<file path="config.mk">
export PLATFORM = asap7
export DESIGN_NAME = fb_access_arbiter
export DESIGN_NICKNAME = d
export VERILOG_FILES = /design/src/rtl/fb_pkg.sv /design/src/rtl/fb_write_fifo.sv /design/src/rtl/fb_access_arbiter.sv
export SDC_FILE = /design/constraint.sdc
export NUM_CORES = 1
export LEC_CHECK = 0
export BUFFER_PORTS_ARGS = -buffer_cell BUFx2_ASAP7_75t_R
export CAP_MARGIN = 10
export CORE_ASPECT_RATIO = 1.25
export CORE_MARGIN = 1.2
export CORE_UTILIZATION = 30
export CORNER = WC
export CTS_BUF_LIST = BUFx8_ASAP7_75t_R
export DETAILED_ROUTE_END_ITERATION = 7
export GPL_ROUTABILITY_DRIVEN = 0
export SYNTH_ARGS = -nofsm -noshare
export SYNTH_HDL_FRONTEND = slang
export SYNTH_HIERARCHICAL = 1
export SYNTH_MINIMUM_KEEP_SIZE = 0
export SYNTH_SLANG_ARGS = --single-unit
</file>
<file path="constraint.sdc">
# times in ps, capacitances in fF
create_clock -name clock -period 855 [get_ports clock]
set_clock_uncertainty 5 [all_clocks]
set_input_delay 171 -clock clock [delete_from_list [all_inputs] [get_ports clock]]
set_output_delay 171 -clock clock [all_outputs]
set_load 0.5 [all_outputs]
</file>
<file path="src/rtl/fb_pkg.sv">
// Shared frame-buffer geometry, address/pixel types and arbiter state encoding.
// Imported by the write FIFO and the access arbiter.
package fb_pkg;
  localparam int H_IMAGE    = 240;
  localparam int V_IMAGE    = 320;
  localparam int IMG_PIXELS = H_IMAGE * V_IMAGE;
  localparam int ADDR_W     = $clog2(IMG_PIXELS);
  localparam int COLOR_W    = 3;

  typedef logic [ADDR_W-1:0] fb_addr_t;

  typedef struct packed {
    logic r;
    logic g;
    logic b;
  } pixel_t;

  typedef struct packed {
    fb_addr_t addr;
    pixel_t   data;
  } fifo_entry_t;

  typedef enum logic {
    IDLE  = 1'b0,
    CLEAR = 1'b1
  } arb_state_t;

  localparam fb_addr_t LAST_ADDR = fb_addr_t'(IMG_PIXELS - 1);

  function automatic logic addr_in_range(input fb_addr_t a);
    return a <= LAST_ADDR;
  endfunction
endpackage

</file>
<file path="src/rtl/fb_write_fifo.sv">
// Show-ahead synchronous FIFO holding buffered host pixel writes {addr, colour}.
// Pointers carry one extra wrap bit so full and empty are distinguishable.
module fb_write_fifo
  import fb_pkg::*;
#(
  parameter int DEPTH = 8
) (
  input  logic        clock,
  input  logic        reset,
  input  logic        push,
  input  logic        pop,
  input  fifo_entry_t wr_entry,
  output fifo_entry_t rd_entry,
  output logic        full,
  output logic        empty
);
  localparam int PTR_W = $clog2(DEPTH);
  localparam logic [PTR_W:0] PTR_ONE = (PTR_W + 1)'(1);

  logic [PTR_W:0] wr_ptr_q, wr_ptr_d;
  logic [PTR_W:0] rd_ptr_q, rd_ptr_d;
  fifo_entry_t    mem_q [DEPTH];
  logic           do_push, do_pop;

  assign empty    = (wr_ptr_q == rd_ptr_q);
  assign full     = (wr_ptr_q[PTR_W] != rd_ptr_q[PTR_W]) &&
                    (wr_ptr_q[PTR_W-1:0] == rd_ptr_q[PTR_W-1:0]);
  assign do_pop   = pop && !empty;
  // A push into a full FIFO is legal when the same cycle frees a slot.
  assign do_push  = push && (!full || do_pop);
  assign rd_entry = mem_q[rd_ptr_q[PTR_W-1:0]];

  always_comb begin
    wr_ptr_d = do_push ? wr_ptr_q + PTR_ONE : wr_ptr_q;
    rd_ptr_d = do_pop  ? rd_ptr_q + PTR_ONE : rd_ptr_q;
  end

  always_ff @(posedge clock or posedge reset) begin
    if (reset) begin
      wr_ptr_q <= '0;
      rd_ptr_q <= '0;
    end else begin
      wr_ptr_q <= wr_ptr_d;
      rd_ptr_q <= rd_ptr_d;
    end
  end

  always_ff @(posedge clock) begin
    if (do_push) mem_q[wr_ptr_q[PTR_W-1:0]] <= wr_entry;
  end
endmodule

</file>
<file path="src/rtl/fb_access_arbiter.sv">
// Single-port frame-buffer scheduler: display reads first, then clear-screen fill,
// then buffered host writes; drives the VGA colour pins two cycles after each read.
module fb_access_arbiter
  import fb_pkg::*;
#(
  parameter int FIFO_DEPTH = 8
) (
  input  logic               clock,
  input  logic               reset,
  input  logic [10:0]        pixel_x,
  input  logic [10:0]        pixel_y,
  input  logic               video_on,
  // Host write port: a write transfers on every cycle with host_valid && host_ready.
  input  logic               host_valid,
  output logic               host_ready,
  input  logic [ADDR_W-1:0]  host_addr,
  input  logic [COLOR_W-1:0] host_data,
  input  logic               clear_req,
  input  logic [COLOR_W-1:0] clear_color,
  output logic               clear_busy,
  output logic               wr_error,
  output logic [ADDR_W-1:0]  ram_addr,
  output logic [COLOR_W-1:0] ram_wdata,
  output logic               ram_we,
  input  logic [COLOR_W-1:0] ram_rdata,
  output logic               color_r,
  output logic               color_g,
  output logic               color_b,
  output arb_state_t         dbg_state
);
  arb_state_t  state_q, state_d;
  fb_addr_t    rd_cnt_q, rd_cnt_d;
  fb_addr_t    clr_addr_q, clr_addr_d;
  pixel_t      clr_color_q, clr_color_d;
  logic        clear_busy_q, wr_error_q, wr_error_d;
  logic        rd_d1_q, rd_d2_q;
  pixel_t      pix_q, pix_out;
  logic        rd_cyc, fifo_full, fifo_empty, fifo_pop;
  fifo_entry_t fifo_wr, fifo_rd;

  assign rd_cyc     = video_on && (pixel_x < 11'(H_IMAGE)) && (pixel_y < 11'(V_IMAGE));
  assign host_ready = !fifo_full;
  assign fifo_wr    = {host_addr, host_data};

  fb_write_fifo #(.DEPTH(FIFO_DEPTH)) u_fifo (
    .clock    (clock),
    .reset    (reset),
    .push     (host_valid && host_ready),
    .pop      (fifo_pop),
    .wr_entry (fifo_wr),
    .rd_entry (fifo_rd),
    .full     (fifo_full),
    .empty    (fifo_empty)
  );

  always_comb begin
    rd_cnt_d = rd_cnt_q;
    if (pixel_y >= 11'(V_IMAGE)) rd_cnt_d = '0;
    else if (rd_cyc) rd_cnt_d = (rd_cnt_q == LAST_ADDR) ? '0 : rd_cnt_q + fb_addr_t'(1);

    state_d     = state_q;
    clr_addr_d  = clr_addr_q;
    clr_color_d = clr_color_q;
    wr_error_d  = 1'b0;
    fifo_pop    = 1'b0;
    ram_we      = 1'b0;
    ram_addr    = '0;
    ram_wdata   = '0;

    if (rd_cyc) begin
      ram_addr = rd_cnt_q;
    end else if (state_q == CLEAR) begin
      ram_we    = 1'b1;
      ram_addr  = clr_addr_q;
      ram_wdata = clr_color_q;
      if (clr_addr_q == LAST_ADDR) begin
        state_d    = IDLE;
        clr_addr_d = '0;
      end else begin
        clr_addr_d = clr_addr_q + fb_addr_t'(1);
      end
    end else if (!fifo_empty) begin
      // Out-of-range entries are consumed without touching the RAM.
      fifo_pop = 1'b1;
      if (addr_in_range(fifo_rd.addr)) begin
        ram_we    = 1'b1;
        ram_addr  = fifo_rd.addr;
        ram_wdata = fifo_rd.data;
      end else begin
        wr_error_d = 1'b1;
      end
    end

    if (state_q == IDLE && clear_req) begin
      state_d     = CLEAR;
      clr_color_d = pixel_t'(clear_color);
      clr_addr_d  = '0;
    end
  end

  always_ff @(posedge clock or posedge reset) begin
    if (reset) begin
      state_q      <= IDLE;
      rd_cnt_q     <= '0;
      clr_addr_q   <= '0;
      clr_color_q  <= '0;
      clear_busy_q <= 1'b0;
      wr_error_q   <= 1'b0;
      rd_d1_q      <= 1'b0;
      rd_d2_q      <= 1'b0;
      pix_q        <= '0;
    end else begin
      state_q      <= state_d;
      rd_cnt_q     <= rd_cnt_d;
      clr_addr_q   <= clr_addr_d;
      clr_color_q  <= clr_color_d;
      clear_busy_q <= (state_d == CLEAR);
      wr_error_q   <= wr_error_d;
      rd_d1_q      <= rd_cyc;
      rd_d2_q      <= rd_d1_q;
      pix_q        <= pixel_t'(ram_rdata);
    end
  end

  assign pix_out    = rd_d2_q ? pix_q : '0;
  assign color_r    = pix_out.r;
  assign color_g    = pix_out.g;
  assign color_b    = pix_out.b;
  assign clear_busy = clear_busy_q;
  assign wr_error   = wr_error_q;
  assign dbg_state  = state_q;
endmodule

</file>
Yosys cells after proc, flatten, opt, wreduce, memory -nomap -nowiden
Memory sizes are Yosys's and may differ from the RTL's.
Index checks and enable logic that the tools add are counted.
{"block": "totals", "regBits": 52, "word_cells": 76, "out_inout_bits": 28, "input_bits": 53, "memories": 1, "ram_bits": 160}
{"name": "u_fifo.mem_q", "words": 8, "word_bits": 20, "read_ports": 1, "rd_ports_with_merged_regs": 0, "wr": 1, "line": "fb_write_fifo.sv:22", "source": "fifo_entry_t mem_q [DEPTH];"}
{"block": "classes", "mux": 33, "reduce_logical": 13, "magnitude_cmp": 4, "n_bitwise": 1, "eq_ne": 6, "add_sub_neg": 4}
{"op": "17-bit 2-to-1 mux", "n": 11}
{"op": "17-bit by 1-bit adder with 17-bit output (second input constant)", "n": 2}
{"op": "17-bit equality test (second input constant)", "n": 2}
{"op": "17-bit <= comparator (second input constant)", "n": 1}
{"op": "1-bit 2-to-1 mux", "n": 17}
{"op": "3-bit 2-to-1 mux", "n": 5}
{"op": "11-bit by 9-bit greater-or-equal comparator with 1-bit output (second input constant)", "n": 1}
{"op": "11-bit by 8-bit less-than comparator with 1-bit output (second input constant)", "n": 1}
{"op": "11-bit by 9-bit less-than comparator with 1-bit output (second input constant)", "n": 1}
{"op": "4-bit by 1-bit adder with 4-bit output (second input constant)", "n": 2}
{"op": "1-bit logical AND", "n": 7}
{"op": "4-bit equality test", "n": 1}
{"op": "2-bit nonzero test", "n": 2}
{"op": "3-bit equality test", "n": 1}
{"op": "1-bit logical NOT", "n": 2}
{"op": "2-bit by 1-bit != test with 1-bit output (second input constant)", "n": 1}
{"op": "2-bit AND reduction", "n": 1}
{"op": "1-bit logical OR", "n": 1}
{"op": "1-bit != test", "n": 1}
{"op": "1-bit inverter", "n": 1}

Logic depth before layout (Yosys ltp)
Gate-level depths: netlist (run 1).
{"block": "depth", "word_depth": 9, "depth_mapped": 13, "ltp_nobuf": 9}

Modules after synthesis
The synthesis (run 1) kept the hierarchy.
{"mod": "fb_write_fifo", "area_per_inst_um2": 123.988, "instances": 1, "cells_each": 1016}
{"mod": "fb_access_arbiter", "area_per_inst_um2": 41.363, "instances": 1, "cells_each": 316}

Worst setup path after synthesis (run 1)
No wires, ideal clock.
{"block": "synth_timing", "kind": "reg2out", "start": "register u_fifo.rd_ptr_q[0]", "end": "output ram_addr[10]", "arrival_time_ps": 633.2, "slack_ps": 45.8, "n_path_buf": 3, "stages_incl_launch_ff": 13, "cell_sequence": "DFFASRHQNx1 -> BUFx2 -> BUFx2 -> NAND2x1 -> OA211x2 -> OR3x1 -> OA21x2 -> OR2x2 -> AO21x1 -> NAND2x1 -> AND4x1 -> BUFx2 -> AO221x1"}
{"element": "start: declaration", "line": "fb_write_fifo.sv:21", "source": "logic [PTR_W:0] rd_ptr_q, rd_ptr_d;"}
{"element": "start signal: assignment", "line": "fb_write_fifo.sv:44", "source": "rd_ptr_q <= rd_ptr_d;"}
{"element": "end: declaration", "line": "fb_access_arbiter.sv:22", "source": "output logic [ADDR_W-1:0] ram_addr,"}

==> flow_results.xml, run 1 <==
<?xml version="1.0" encoding="UTF-8"?>
<metrics>
  <group name="grt">
    <metric name="grt_util_m4" unit="%">1.71</metric>
    <metric name="grt_util_m2" unit="%">15.9</metric>
    <metric name="first_global_vias" unit="">10700</metric>
    <metric name="grt.total_usage" unit="%">6.93</metric>
    <metric name="grt_max_degree" unit="">72</metric>
    <metric name="grtUsagem3" unit="%">14.6</metric>
    <metric name="global_route_layer_with_the_greatest_usage" unit="">M2</metric>
    <metric name="grt_first_pass_wirelength" unit="microns">6020</metric>
    <metric name="grt_remaining_overflow" unit="">0</metric>
  </group>
  <group name="timing">
    <metric name="final-hold-violation-count" unit="">0</metric>
    <metric name="slew_violations" unit="">0</metric>
    <metric name="tns" unit="ps">-573</metric>
    <metric name="setup_repair_after_global_routing_missed_its_margin" unit="">true</metric>
    <metric name="worst_slew_pin_slew" unit="ps">239</metric>
    <metric name="shortest_clock_period_the_worst_path_allows_after_layout" unit="ps">892</metric>
    <metric name="min_period_over_period" unit="%">104</metric>
    <metric name="postLayoutSetupSlackWorst" unit="ps">-37.0</metric>
    <metric name="slew_headroom" unit="%">25.2</metric>
    <metric name="final_hold_slack" unit="ps">46.0</metric>
    <metric name="fmaxAchievable" unit="GHz">1.12</metric>
    <metric name="setup-violations-final" unit="">18</metric>
  </group>
  <group name="status">
    <metric name="violations" unit="">setup timing</metric>
    <metric name="outcome" unit="">complete, but fails checks</metric>
  </group>
  <group name="routing">
    <metric name="detailroute.via_count" unit="">11900</metric>
    <metric name="dr.pass1.iters" unit="">4</metric>
    <metric name="wl_per_cell" unit="microns">2.48</metric>
    <metric name="detail_route.vias_per_cell" unit="">7.32</metric>
    <metric name="wirelength_m2" unit="microns">1560</metric>
    <metric name="drt_iter0_drc" unit="">287</metric>
    <metric name="routed-wl-m4" unit="microns">340</metric>
    <metric name="postRouteAntennaNets" unit="">0</metric>
    <metric name="drcViolationCount" unit="">0</metric>
    <metric name="m3_length" unit="microns">2020</metric>
    <metric name="routed_wl" unit="microns">4020</metric>
  </group>
  <group name="cts">
    <metric name="clk_transition_reported_paths" unit="ps">23</metric>
    <metric name="num_cts_buffers" unit="">27</metric>
    <metric name="clk_path_buf_depth" unit="">3</metric>
    <metric name="cts.sinks" unit="">212</metric>
    <metric name="worst_skew_pair.late_latency" unit="ps">121</metric>
    <metric name="cts_root_buffer" unit="">BUFx8_ASAP7_75t_R</metric>
    <metric name="cts_tree" unit="">built</metric>
    <metric name="cts.htree.levels" unit="">1</metric>
  </group>
  <group name="pwr">
    <metric name="power.ir.vdd_worst" unit="mV">1.53</metric>
    <metric name="pwr_dens" unit="nW/um^2">5590</metric>
    <metric name="fin_total_pwr" unit="mW">1.00</metric>
    <metric name="static-leakage-power" unit="nW">2050</metric>
  </group>
  <group name="floorplan">
    <metric name="dieHeight" unit="microns">28.6</metric>
    <metric name="fp.dieArea" unit="sq um">670</metric>
    <metric name="io_pins" unit="">81</metric>
    <metric name="initial_core_util" unit="%">30.4</metric>
    <metric name="floorplan_die_width" unit="microns">23.4</metric>
    <metric name="core_region_area" unit="sq um">543</metric>
    <metric name="std_cell_rows" unit="">96</metric>
  </group>
  <group name="setup_path">
    <metric name="arrival" unit="ps">716</metric>
    <metric name="cp-start-kind" unit="">flop</metric>
    <metric name="end_kind" unit="">output port</metric>
    <metric name="slowest_delay" unit="ps">106</metric>
    <metric name="cp_max_fo" unit="">16</metric>
    <metric name="critical-path-slowest-cell" unit="">DFFASRHQNx1_ASAP7_75t_R</metric>
    <metric name="crit_path_cell_trace" unit="">BUFx3, BUFx6f, OA211x2, OR3x1, OA21x2, OR2x2, AO21x1, NAND2x1, AND4x2, BUFx6f, AO221x1, BUFx3</metric>
    <metric name="worst_ep_required_time" unit="ps">679</metric>
    <metric name="worst-setup-path-type" unit="">flop to output port</metric>
  </group>
  <group name="cells_and_area">
    <metric name="fin_area" unit="sq um">180</metric>
    <metric name="multi_input_comb_area" unit="sq um">79.5</metric>
    <metric name="final_nets" unit="">1462</metric>
    <metric name="diodes" unit="">0</metric>
    <metric name="num-fill-cells" unit="">2523</metric>
    <metric name="area_growth" unit="%">8.58</metric>
    <metric name="finalNonFillerCells" unit="">1620</metric>
    <metric name="final-seq-area" unit="sq um">66.4</metric>
    <metric name="drive_gt1_share" unit="%">27.8</metric>
  </group>
  <group name="yosys">
    <metric name="yosys_register_bits" unit="">212</metric>
    <metric name="synthArstFlopShare" unit="%">24.5</metric>
    <metric name="synth_sequential_area_ratio" unit="%">40.1</metric>
    <metric name="synthesis.area_per_instance" unit="sq um">0.124</metric>
    <metric name="synthFlopType" unit="">DFFHQNx1_ASAP7_75t_R</metric>
    <metric name="syn_inst" unit="">1332</metric>
    <metric name="synth.lib_cells_used.distinct" unit="">36</metric>
    <metric name="synth-warning-count" unit="">33</metric>
    <metric name="post_synth_instance_area" unit="sq um">165</metric>
  </group>
  <group name="placement">
    <metric name="placement.io_buffers" unit="">70</metric>
    <metric name="place.detailed.instances" unit="">1557</metric>
    <metric name="hpwl" unit="microns">2570</metric>
    <metric name="placed_cell_area" unit="sq um">171</metric>
  </group>
  <group name="job">
    <metric name="drv.max_cap_violation_count" unit="">0</metric>
  </group>
  <group name="min_path">
    <metric name="worst_hold_path_type" unit="">input pin to flop</metric>
  </group>
</metrics>
## logic make-up after synthesis
logic type,share of synthesized area [%]
buffers and inverters,11.8
DFF,40.1
other,0.0529
and+or+nand+nor,22.2
xor gates and xnor gates,2.04
AOI/OAI and AO/OA,23.9
## where the power goes
| group | switching (mW) | total, mW | leakage (nW) | internal (mW) |
|---|---|---|---|---|
| sequential | 0.0580 | 0.440 | 587 | 0.381 |
| combinational | 0.179 | 0.378 | 1350 | 0.198 |
| clock | 0.0862 | 0.186 | 113 | 0.0995 |
## registers in the layout, summed over array words and instances (netlist names)
signal           cells
u_fifo/mem_q       160
clr_addr_q          17
rd_cnt_q            17
u_fifo/rd_ptr_q      4
u_fifo/wr_ptr_q      4
clr_color_q          3
pix_q                3
clear_busy           1
rd_d1_q              1
rd_d2_q              1
wr_error             1
## layer usage
layer,up-vias,part of all wire [%]
M7,-,0
M6,0,0
M5,0,2.1
M4,77,8.5
M3,562,50
M2,6597,39
M1,4622,-
## cell usage after synthesis, types with 5 or more instances
cell type                count  share of area, %
OR5x1_ASAP7_75t_R           10              0.71
AO21x2_ASAP7_75t_R          76               4.7
AND4x1_ASAP7_75t_R          70               4.3
BUFx4f_ASAP7_75t_R          11              0.78
BUFx3_ASAP7_75t_R           14              0.74
AO21x1_ASAP7_75t_R         126               6.7
AO32x1_ASAP7_75t_R           7              0.49
OR2x2_ASAP7_75t_R           11              0.58
AND3x1_ASAP7_75t_R          89               4.7
AOI21x1_ASAP7_75t_R         22               1.6
AO221x1_ASAP7_75t_R         13               1.1
NOR2x1_ASAP7_75t_R          57               3.0
XNOR2x2_ASAP7_75t_R         17               1.6
BUFx6f_ASAP7_75t_R           5              0.44
INVx1_ASAP7_75t_R          217               5.7
BUFx2_ASAP7_75t_R           85               3.7
DFFASRHQNx1_ASAP7_75t_R     52                12
OR3x1_ASAP7_75t_R           37               2.0
OR4x1_ASAP7_75t_R           14              0.86
AO22x1_ASAP7_75t_R          22               1.7
DFFHQNx1_ASAP7_75t_R       160                28
AND2x2_ASAP7_75t_R          26               1.4
OA211x2_ASAP7_75t_R         63               4.4
OA21x2_ASAP7_75t_R          30               1.9
OAI21x1_ASAP7_75t_R         10              0.71
NAND2x1_ASAP7_75t_R         64               3.4
## final timing paths
kind	from	endpoint	slack (ps)	depth (start not counted)
hold reg to reg	rd_d1_q	rd_d2_q	64	1
max in group asynchronous	reset	clr_color_q[1]	600	3
hold / removal	ram_rdata[2]	pix_q[2]	46	1
setup reg to reg	u_fifo/rd_ptr_q[0]	u_fifo/mem_q[2][6]	59	10
setup / recovery	u_fifo/rd_ptr_q[0]	ram_addr[7]	-37	12
min in group asynchronous	reset	u_fifo/rd_ptr_q[2]	81	2
## cells in the final DEF, fill, tap and decap left out, types with 8 or more instances in the layout
master,instances
OR4x1_ASAP7_75t_R,14
NOR2x1_ASAP7_75t_R,57
BUFx8_ASAP7_75t_R,31
AO21x2_ASAP7_75t_R,76
AND3x1_ASAP7_75t_R,89
INVx1_ASAP7_75t_R,223
XNOR2x2_ASAP7_75t_R,17
AO22x1_ASAP7_75t_R,22
INVx2_ASAP7_75t_R,8
OA211x2_ASAP7_75t_R,63
NAND2x1_ASAP7_75t_R,64
DFFHQNx1_ASAP7_75t_R,160
OAI21x1_ASAP7_75t_R,10
OA21x2_ASAP7_75t_R,30
OR5x1_ASAP7_75t_R,10
AOI21x1_ASAP7_75t_R,22
AO21x1_ASAP7_75t_R,126
AND2x2_ASAP7_75t_R,26
BUFx2_ASAP7_75t_R,76
DFFASRHQNx1_ASAP7_75t_R,52
OR2x2_ASAP7_75t_R,11
AND4x1_ASAP7_75t_R,69
AO221x1_ASAP7_75t_R,13
TIEHIx1_ASAP7_75t_R,52
BUFx3_ASAP7_75t_R,25
OR3x1_ASAP7_75t_R,37
## per-stage QoR
| step | setup WS, ps | util [%] |
|---|---|---|
| floorplan | 45.8 | - |
| global placement | 63.9 | 31.5 |
| detailed placement | 60.2 | 31.5 |
| CTS | -31.8 | 32.9 |
| global route | -56.6 | 33.1 |
| finish | -37.0 | 33.1 |
## critical path, delay by kind of cell, from the launching register on
family | cells | cell delay, ps
AO/OA/AOI/OAI | 4 | 163
flip-flops | 1 | 106
buffers and inverters | 4 | 151
AND/OR/NAND/NOR | 4 | 174
## final cells by class
type / count / area share, %
Multi-Input combinational cell: 784 / 44.3
Sequential cell: 212 / 37.0
Timing Repair Buffer: 115 / 5.54
Inverter: 217 / 5.31
Tap cell: 192 / 3.12
Clock buffer: 31 / 3.02
Tie cell: 52 / 1.27
Clock inverter: 17 / 0.520
## timing repair
item                                    in CTS  in global routing
pin swaps                                    0                 14
gates cloned                                 4                  3
endpoints found under the setup margin      18                 18
setup buffers                                3                  5
hold buffers                                 0                  0
gates resized for setup                     27                 17
No activity file was read; power rests on OpenSTA's default activity.
==> run 2: changes to the inputs <==
--- a/config.mk
+++ b/config.mk
@@ -5,6 +5,7 @@
 export SDC_FILE = /design/constraint.sdc
 export NUM_CORES = 1
 export LEC_CHECK = 0
+export ABC_AREA = 1
 export BUFFER_PORTS_ARGS = -buffer_cell BUFx2_ASAP7_75t_R
 export CAP_MARGIN = 10
 export CORE_ASPECT_RATIO = 1.25
==> run 2 against run 1 <==
  * The run now ends clean
  * Worst setup slack gained 46 ps
  * Synthesized cell count grew 20%
  * Count of clock-buffer cells in the layout grew 1
  * Final area grew 21%
  * Via count grew 14%
  * Core utilization shrank 0.52 points
  * Routed wire length grew 19%
  * Flip-flop and latch count is the same
  * Worst hold slack gained 1.4 ps
  * Largest cell class unchanged
  * Highest routed layer unchanged
==> flow_results.xml, run 2 <==
<?xml version="1.0" encoding="UTF-8"?>
<metrics>
  <group name="setup_path">
    <metric name="slowest_delay" unit="ps">107</metric>
    <metric name="worst-setup-path-type" unit="">flop to output port</metric>
    <metric name="arrival" unit="ps">670</metric>
    <metric name="critical-path-slowest-cell" unit="">DFFASRHQNx1_ASAP7_75t_R</metric>
    <metric name="critPathBufInv" unit="">4</metric>
    <metric name="worst_ep_required_time" unit="ps">679</metric>
    <metric name="crit_path_cell_trace" unit="">BUFx6f, BUFx8, AO21x1, AO21x1, NAND2x1, AND2x2, AO21x2, NOR2x2, BUFx6f, AOI22x1, OAI21x1, BUFx3</metric>
    <metric name="cpLargestDelayFamily" unit="">buffers and inverters</metric>
    <metric name="cp-start-kind" unit="">flop</metric>
    <metric name="end_kind" unit="">output port</metric>
    <metric name="cp_max_fo" unit="">21</metric>
  </group>
  <group name="cells_and_area">
    <metric name="diodes" unit="">0</metric>
    <metric name="num-fill-cells" unit="">3127</metric>
    <metric name="fin_area" unit="sq um">218</metric>
    <metric name="final_nets" unit="">1719</metric>
    <metric name="multi_input_comb_area" unit="sq um">114</metric>
    <metric name="final-seq-area" unit="sq um">66.4</metric>
    <metric name="drive_gt1_share" unit="%">20.4</metric>
    <metric name="area_growth" unit="%">7.55</metric>
    <metric name="largest_register_ff_count" unit="">160</metric>
    <metric name="layout.cells.most_common" unit="">INVx1_ASAP7_75t_R</metric>
    <metric name="final_cell_mix" unit="">INVx1_ASAP7_75t_R (225), OAI21x1_ASAP7_75t_R (220), NAND2x1_ASAP7_75t_R (216)</metric>
  </group>
  <group name="routing">
    <metric name="routed_wl" unit="microns">4760</metric>
    <metric name="detail_route.vias_per_cell" unit="">7.14</metric>
    <metric name="drt_iter0_drc" unit="">214</metric>
    <metric name="drcViolationCount" unit="">0</metric>
    <metric name="postRouteAntennaNets" unit="">0</metric>
    <metric name="dr.pass1.iters" unit="">4</metric>
    <metric name="wl_per_cell" unit="microns">2.51</metric>
    <metric name="detailroute.via_count" unit="">13500</metric>
  </group>
  <group name="grt">
    <metric name="grt.total_usage" unit="%">7.01</metric>
    <metric name="grt_remaining_overflow" unit="">0</metric>
    <metric name="first_global_vias" unit="">12600</metric>
    <metric name="grt_first_pass_wirelength" unit="microns">7140</metric>
    <metric name="grt_max_degree" unit="">46</metric>
  </group>
  <group name="floorplan">
    <metric name="floorplan_die_width" unit="microns">25.6</metric>
    <metric name="fp.dieArea" unit="sq um">806</metric>
    <metric name="dieHeight" unit="microns">31.4</metric>
    <metric name="std_cell_rows" unit="">107</metric>
    <metric name="io_pins" unit="">81</metric>
    <metric name="core_region_area" unit="sq um">669</metric>
    <metric name="initial_core_util" unit="%">30.3</metric>
  </group>
  <group name="yosys">
    <metric name="synth_largest_type_area_fraction" unit="%">23.0</metric>
    <metric name="synth.cells.most_frequent" unit="">INVx1_ASAP7_75t_R (226), NAND2x1_ASAP7_75t_R (221), OAI21x1_ASAP7_75t_R (220), NAND3x1_ASAP7_75t_R (162), DFFHQNx1_ASAP7_75t_R (160)</metric>
    <metric name="synthesis.area_per_instance" unit="sq um">0.127</metric>
    <metric name="synthFlopType" unit="">DFFHQNx1_ASAP7_75t_R</metric>
    <metric name="synth.lib_cells_used.distinct" unit="">34</metric>
    <metric name="netlist.top_cell.by_area" unit="">DFFHQNx1_ASAP7_75t_R</metric>
    <metric name="synthArstFlopShare" unit="%">24.5</metric>
    <metric name="synth-warning-count" unit="">33</metric>
    <metric name="post_synth_instance_area" unit="sq um">203</metric>
    <metric name="yosys_register_bits" unit="">212</metric>
    <metric name="synth.top_cells.by_area" unit="">DFFHQNx1_ASAP7_75t_R (23%), NAND3x1_ASAP7_75t_R (13%), OAI21x1_ASAP7_75t_R (13%)</metric>
    <metric name="synth_sequential_area_ratio" unit="%">32.8</metric>
    <metric name="yosysMostFrequentCell" unit="">INVx1_ASAP7_75t_R</metric>
    <metric name="syn_inst" unit="">1593</metric>
  </group>
  <group name="placement">
    <metric name="placement.io_buffers" unit="">70</metric>
    <metric name="hpwl" unit="microns">2920</metric>
    <metric name="placed_cell_area" unit="sq um">208</metric>
  </group>
  <group name="timing">
    <metric name="setup-violations-final" unit="">0</metric>
    <metric name="slew_violations" unit="">0</metric>
    <metric name="shortest_clock_period_the_worst_path_allows_after_layout" unit="ps">846</metric>
    <metric name="slew_headroom" unit="%">18.7</metric>
    <metric name="fmaxAchievable" unit="GHz">1.18</metric>
    <metric name="worst_slew_pin_slew" unit="ps">260</metric>
    <metric name="min_period_over_period" unit="%">99.0</metric>
    <metric name="final-hold-violation-count" unit="">0</metric>
    <metric name="tns" unit="ps">0</metric>
    <metric name="setup_repair_after_global_routing_missed_its_margin" unit="">true</metric>
  </group>
  <group name="job">
    <metric name="drv.max_cap_violation_count" unit="">0</metric>
  </group>
  <group name="pwr">
    <metric name="pwr_dens" unit="nW/um^2">6550</metric>
    <metric name="power.ir.vdd_worst" unit="mV">2.12</metric>
    <metric name="static-leakage-power" unit="nW">2150</metric>
  </group>
  <group name="cts">
    <metric name="cts_tree" unit="">built</metric>
    <metric name="cts_root_buffer" unit="">BUFx8_ASAP7_75t_R</metric>
    <metric name="cts.htree.levels" unit="">1</metric>
    <metric name="worst_skew_pair.late_latency" unit="ps">120</metric>
    <metric name="num_cts_buffers" unit="">27</metric>
    <metric name="clk_transition_reported_paths" unit="ps">23</metric>
    <metric name="clk_path_buf_depth" unit="">3</metric>
    <metric name="cts.sinks" unit="">212</metric>
    <metric name="number_of_buffers_added_to_fix_hold_violations_after_cts" unit="">0</metric>
  </group>
  <group name="min_path">
    <metric name="worst_hold_path_type" unit="">input pin to flop</metric>
  </group>
  <group name="status">
    <metric name="outcome" unit="">complete, no violations</metric>
  </group>
</metrics>
==> run 2: what timing repair did <==
item                       in CTS  in global routing
pin swaps                       8                 18
setup buffers                  12                  2
setup endpoints to repair      19                 18
resized for setup              34                 27
hold endpoints to repair        0                  0
gates cloned                    9                  1
==> run 2: layout make-up <==
| type | count | area share (%) |
|---|---|---|
| Tie cell | 52 | 1.04 |
| Sequential cell | 212 | 30.5 |
| Tap cell | 214 | 2.87 |
| Clock inverter | 14 | 0.301 |
| Clock buffer | 32 | 2.57 |
| Inverter | 230 | 4.80 |
| Timing Repair Buffer | 134 | 5.69 |
| Timing Repair inverter | 1 | 0.0335 |
| Multi-Input combinational cell | 1008 | 52.2 |
==> run 2: stage by stage <==
step	worst slack, ps	utilization [%]	power, mW	hold WS (ps)	std cells
after floorplan	94.0	-	1.12	62.2	1643
after global placement	23.0	31.0	1.19	63.1	1827
after detailed placement	22.0	31.0	1.20	63.2	1827
after CTS	2.86	32.4	1.42	41.8	1894
after global routing	-21.1	32.5	1.48	38.0	1897
final	8.56	32.5	1.43	47.5	1897
==> run 2: final timing paths <==
kind / startpoint / endpoint / slack [ps] / depth (start not counted)
max: u_fifo/rd_ptr_q[0] / ram_addr[0] / 9 / 12
min reg2reg: rd_d1_q / rd_d2_q / 62 / 1
min in group asynchronous: reset / u_fifo/rd_ptr_q[0] / 84 / 2
min: ram_rdata[2] / pix_q[2] / 47 / 1
max in group asynchronous: reset / clr_color_q[0] / 574 / 3
max reg2reg: u_fifo/rd_ptr_q[0] / u_fifo/mem_q[0][4] / 81 / 14
==> run 2: cell families (layout without fill, tap and decap cells) <==
family | Yosys count | in the layout | share of synthesized area [%]
simple gates | 520 | 520 | 29.2
flops | 212 | 212 | 32.8
xor+xnor | 23 | 23 | 1.84
compound gates | 465 | 465 | 24.9
buf+inv | 371 | 411 | 11.2
other cells | 2 | 52 | 0.0432
==> run 2: per-layer routing <==
layer / vias up / GRT usage [%] / wire, microns
M3: 585 / 15.4 / 2500
M6: 0 / 0 / 0
M1: 5211 / - / -
M7: - / 0 / 0
M5: 0 / 1.38 / 118
M2: 7672 / 15.7 / 1790
M4: 70 / 1.20 / 349
==> run 2: power by group <==
group | switching, mW | leakage [nW] | internal, mW
Clock | 0.0834 | 112 | 0.101
Combinational | 0.486 | 1450 | 0.325
Sequential | 0.0448 | 579 | 0.385
==> run 3: changes to the inputs <==
--- a/config.mk
+++ b/config.mk
@@ -8,7 +8,7 @@
 export ABC_AREA = 1
 export BUFFER_PORTS_ARGS = -buffer_cell BUFx2_ASAP7_75t_R
 export CAP_MARGIN = 10
-export CORE_ASPECT_RATIO = 1.25
+export CORE_ASPECT_RATIO = 0.8
 export CORE_MARGIN = 1.2
 export CORE_UTILIZATION = 30
 export CORNER = WC
==> run 3 against run 2 <==
  * The run now ends with setup timing unresolved
  * Sequential power about the same
  * Largest power group unchanged
  * Clock power is 5% lower
  * Register-to-register slack worse by 45 ps
==> flow_results.xml, run 3 (synthesis gave the netlist of run 2 again) <==
<?xml version="1.0" encoding="UTF-8"?>
<metrics>
  <group name="grt">
    <metric name="grt_first_pass_wirelength" unit="microns">7140</metric>
    <metric name="grt_max_degree" unit="">36</metric>
    <metric name="first_global_vias" unit="">12300</metric>
    <metric name="grt.total_usage" unit="%">7.09</metric>
    <metric name="grt_remaining_overflow" unit="">0</metric>
  </group>
  <group name="cts">
    <metric name="cts_root_buffer" unit="">BUFx8_ASAP7_75t_R</metric>
    <metric name="clk_path_buf_depth" unit="">3</metric>
    <metric name="num_cts_buffers" unit="">27</metric>
    <metric name="number_of_buffers_added_to_fix_hold_violations_after_cts" unit="">0</metric>
    <metric name="cts.sinks" unit="">212</metric>
    <metric name="cts.htree.levels" unit="">1</metric>
    <metric name="cts_tree" unit="">built</metric>
    <metric name="clk_transition_reported_paths" unit="ps">23</metric>
    <metric name="worst_skew_pair.late_latency" unit="ps">122</metric>
  </group>
  <group name="pwr">
    <metric name="static-leakage-power" unit="nW">2150</metric>
    <metric name="fin_total_pwr" unit="mW">1.43</metric>
    <metric name="power.ir.vdd_worst" unit="mV">3.27</metric>
    <metric name="pwr_dens" unit="nW/um^2">6570</metric>
  </group>
  <group name="timing">
    <metric name="worst_slew_pin_slew" unit="ps">258</metric>
    <metric name="final-hold-violation-count" unit="">0</metric>
    <metric name="tns" unit="ps">-1.61</metric>
    <metric name="final_hold_slack" unit="ps">45.6</metric>
    <metric name="shortest_clock_period_the_worst_path_allows_after_layout" unit="ps">857</metric>
    <metric name="slew_violations" unit="">0</metric>
    <metric name="slew_headroom" unit="%">19.5</metric>
    <metric name="postLayoutSetupSlackWorst" unit="ps">-1.61</metric>
    <metric name="min_period_over_period" unit="%">100</metric>
    <metric name="fmaxAchievable" unit="GHz">1.17</metric>
    <metric name="setup-violations-final" unit="">1</metric>
    <metric name="setup_repair_after_global_routing_missed_its_margin" unit="">true</metric>
  </group>
  <group name="cells_and_area">
    <metric name="area_growth" unit="%">7.68</metric>
    <metric name="layout.cells.most_common" unit="">INVx1_ASAP7_75t_R</metric>
    <metric name="multi_input_comb_area" unit="sq um">114</metric>
    <metric name="final-seq-area" unit="sq um">66.4</metric>
    <metric name="drive_gt1_share" unit="%">20.6</metric>
    <metric name="final_nets" unit="">1728</metric>
    <metric name="final_cell_mix" unit="">INVx1_ASAP7_75t_R (225), OAI21x1_ASAP7_75t_R (220), NAND2x1_ASAP7_75t_R (217)</metric>
    <metric name="largest_register_ff_count" unit="">160</metric>
    <metric name="num-fill-cells" unit="">3117</metric>
    <metric name="finalNonFillerCells" unit="">1902</metric>
    <metric name="diodes" unit="">0</metric>
  </group>
  <group name="routing">
    <metric name="dr.pass1.iters" unit="">4</metric>
    <metric name="m3_length" unit="microns">2270</metric>
    <metric name="detail_route.vias_per_cell" unit="">7.22</metric>
    <metric name="drcViolationCount" unit="">0</metric>
    <metric name="routed-wl-m4" unit="microns">405</metric>
    <metric name="postRouteAntennaNets" unit="">0</metric>
    <metric name="detailroute.via_count" unit="">13700</metric>
    <metric name="wl_per_cell" unit="microns">2.57</metric>
    <metric name="wirelength_m2" unit="microns">2060</metric>
    <metric name="routed_wl" unit="microns">4880</metric>
    <metric name="drt_iter0_drc" unit="">278</metric>
  </group>
  <group name="job">
    <metric name="drv.max_cap_violation_count" unit="">0</metric>
  </group>
  <group name="setup_path">
    <metric name="critPathBufInv" unit="">5</metric>
    <metric name="cp_max_fo" unit="">12</metric>
    <metric name="cpLargestDelayFamily" unit="">compound AO/OA/AOI/OAI gates</metric>
    <metric name="cp-start-kind" unit="">flop</metric>
    <metric name="crit_path_cell_trace" unit="">BUFx6f, INVx8, BUFx4, AO21x1, AO21x1, NAND2x1, OA21x2, AO21x2, NOR2x2, BUFx6f, AOI22x1, OAI21x1, BUFx3</metric>
    <metric name="arrival" unit="ps">681</metric>
    <metric name="worst_ep_required_time" unit="ps">679</metric>
    <metric name="end_kind" unit="">output port</metric>
    <metric name="slowest_delay" unit="ps">93</metric>
    <metric name="worst-setup-path-type" unit="">flop to output port</metric>
    <metric name="critical-path-slowest-cell" unit="">DFFASRHQNx1_ASAP7_75t_R</metric>
  </group>
  <group name="placement">
    <metric name="place.detailed.instances" unit="">1832</metric>
    <metric name="hpwl" unit="microns">3140</metric>
    <metric name="placement.io_buffers" unit="">70</metric>
    <metric name="placement_stage_worst_setup_slack" unit="ps">52.8</metric>
  </group>
  <group name="floorplan">
    <metric name="std_cell_rows" unit="">85</metric>
    <metric name="dieHeight" unit="microns">25.6</metric>
    <metric name="core_region_area" unit="sq um">666</metric>
    <metric name="io_pins" unit="">81</metric>
    <metric name="fp.dieArea" unit="sq um">806</metric>
    <metric name="initial_core_util" unit="%">30.4</metric>
    <metric name="floorplan_die_width" unit="microns">31.4</metric>
  </group>
  <group name="status">
    <metric name="violations" unit="">setup timing</metric>
    <metric name="outcome" unit="">complete, but fails checks</metric>
  </group>
  <group name="min_path">
    <metric name="worst_hold_path_type" unit="">input pin to flop</metric>
  </group>
</metrics>
[run 3: worst reg2reg max path, stage delays in order (launching register included)]
cell,delay [ps]
DFFASRHQNx1_ASAP7_75t_R,88
BUFx6f_ASAP7_75t_R,41
BUFx12f_ASAP7_75t_R,36
BUFx2_ASAP7_75t_R,34
XNOR2x1_ASAP7_75t_R,37
NAND2x2_ASAP7_75t_R,31
NOR2x1_ASAP7_75t_R,39
NOR2x1_ASAP7_75t_R,30
INVx1_ASAP7_75t_R,37
NOR2x1_ASAP7_75t_R,47
INVx1_ASAP7_75t_R,31
AOI21x1_ASAP7_75t_R,32
OAI21x1_ASAP7_75t_R,126
BUFx5_ASAP7_75t_R,113
OAI21x1_ASAP7_75t_R,36
NAND2x1_ASAP7_75t_R,29
[run 3: worst paths after layout]
check | from | end | slack, ps | cells past startpoint
worst max-delay path | u_fifo/rd_ptr_q[0] | ram_addr[1] | -2 | 13
worst min-delay path | ram_rdata[1] | pix_q[1] | 46 | 1
worst max register to register | u_fifo/rd_ptr_q[0] | u_fifo/mem_q[6][1] | 37 | 15
worst min register to register | rd_d1_q | rd_d2_q | 63 | 1
max in group asynchronous | reset | rd_cnt_q[15] | 586 | 3
min in group asynchronous | reset | u_fifo/rd_ptr_q[2] | 71 | 2
[run 3: layer usage]
| layer | track usage, % | share of wire [%] | vias up |
|---|---|---|---|
| M7 | 0 | 0 | - |
| M6 | 0 | 0 | 0 |
| M5 | 1.42 | 3.0 | 0 |
| M4 | 1.71 | 8.3 | 88 |
| M3 | 13.7 | 46 | 659 |
| M2 | 17.6 | 42 | 7758 |
| M1 | - | - | 5223 |
[run 3: area by class of cell]
| cell class | count | area share (%) |
|---|---|---|
| well taps | 213 | 2.85 |
| tie cells | 52 | 1.04 |
| repair buffers | 144 | 6.17 |
| inverters | 230 | 4.80 |
| flip-flops and latches | 212 | 30.4 |
| multi-input cells | 1008 | 52.1 |
| clock buffers | 28 | 2.25 |
| clock inverters | 15 | 0.354 |
[run 3: what timing repair did]
| action | in CTS | in global routing |
|---|---|---|
| cloned | 4 | 4 |
| resized for setup | 28 | 25 |
| pin swaps | 8 | 15 |
| endpoints found under the setup margin | 18 | 18 |
| setup buffers | 12 | 7 |
[run 3: through the flow]
step                instance area [sq um]  util, %
finish                                218     32.8
global route                          218     32.8
CTS                                   217     32.6
detailed placement                    208     31.3
global placement                      208     31.3
floorplan                             205        -
[run 3: report_power, final]
group	leakage, nW	internal [mW]	switching (mW)
clock	101	0.0897	0.0855
sequential	579	0.385	0.0452
combinational	1470	0.333	0.494
total	2150	0.807	0.624
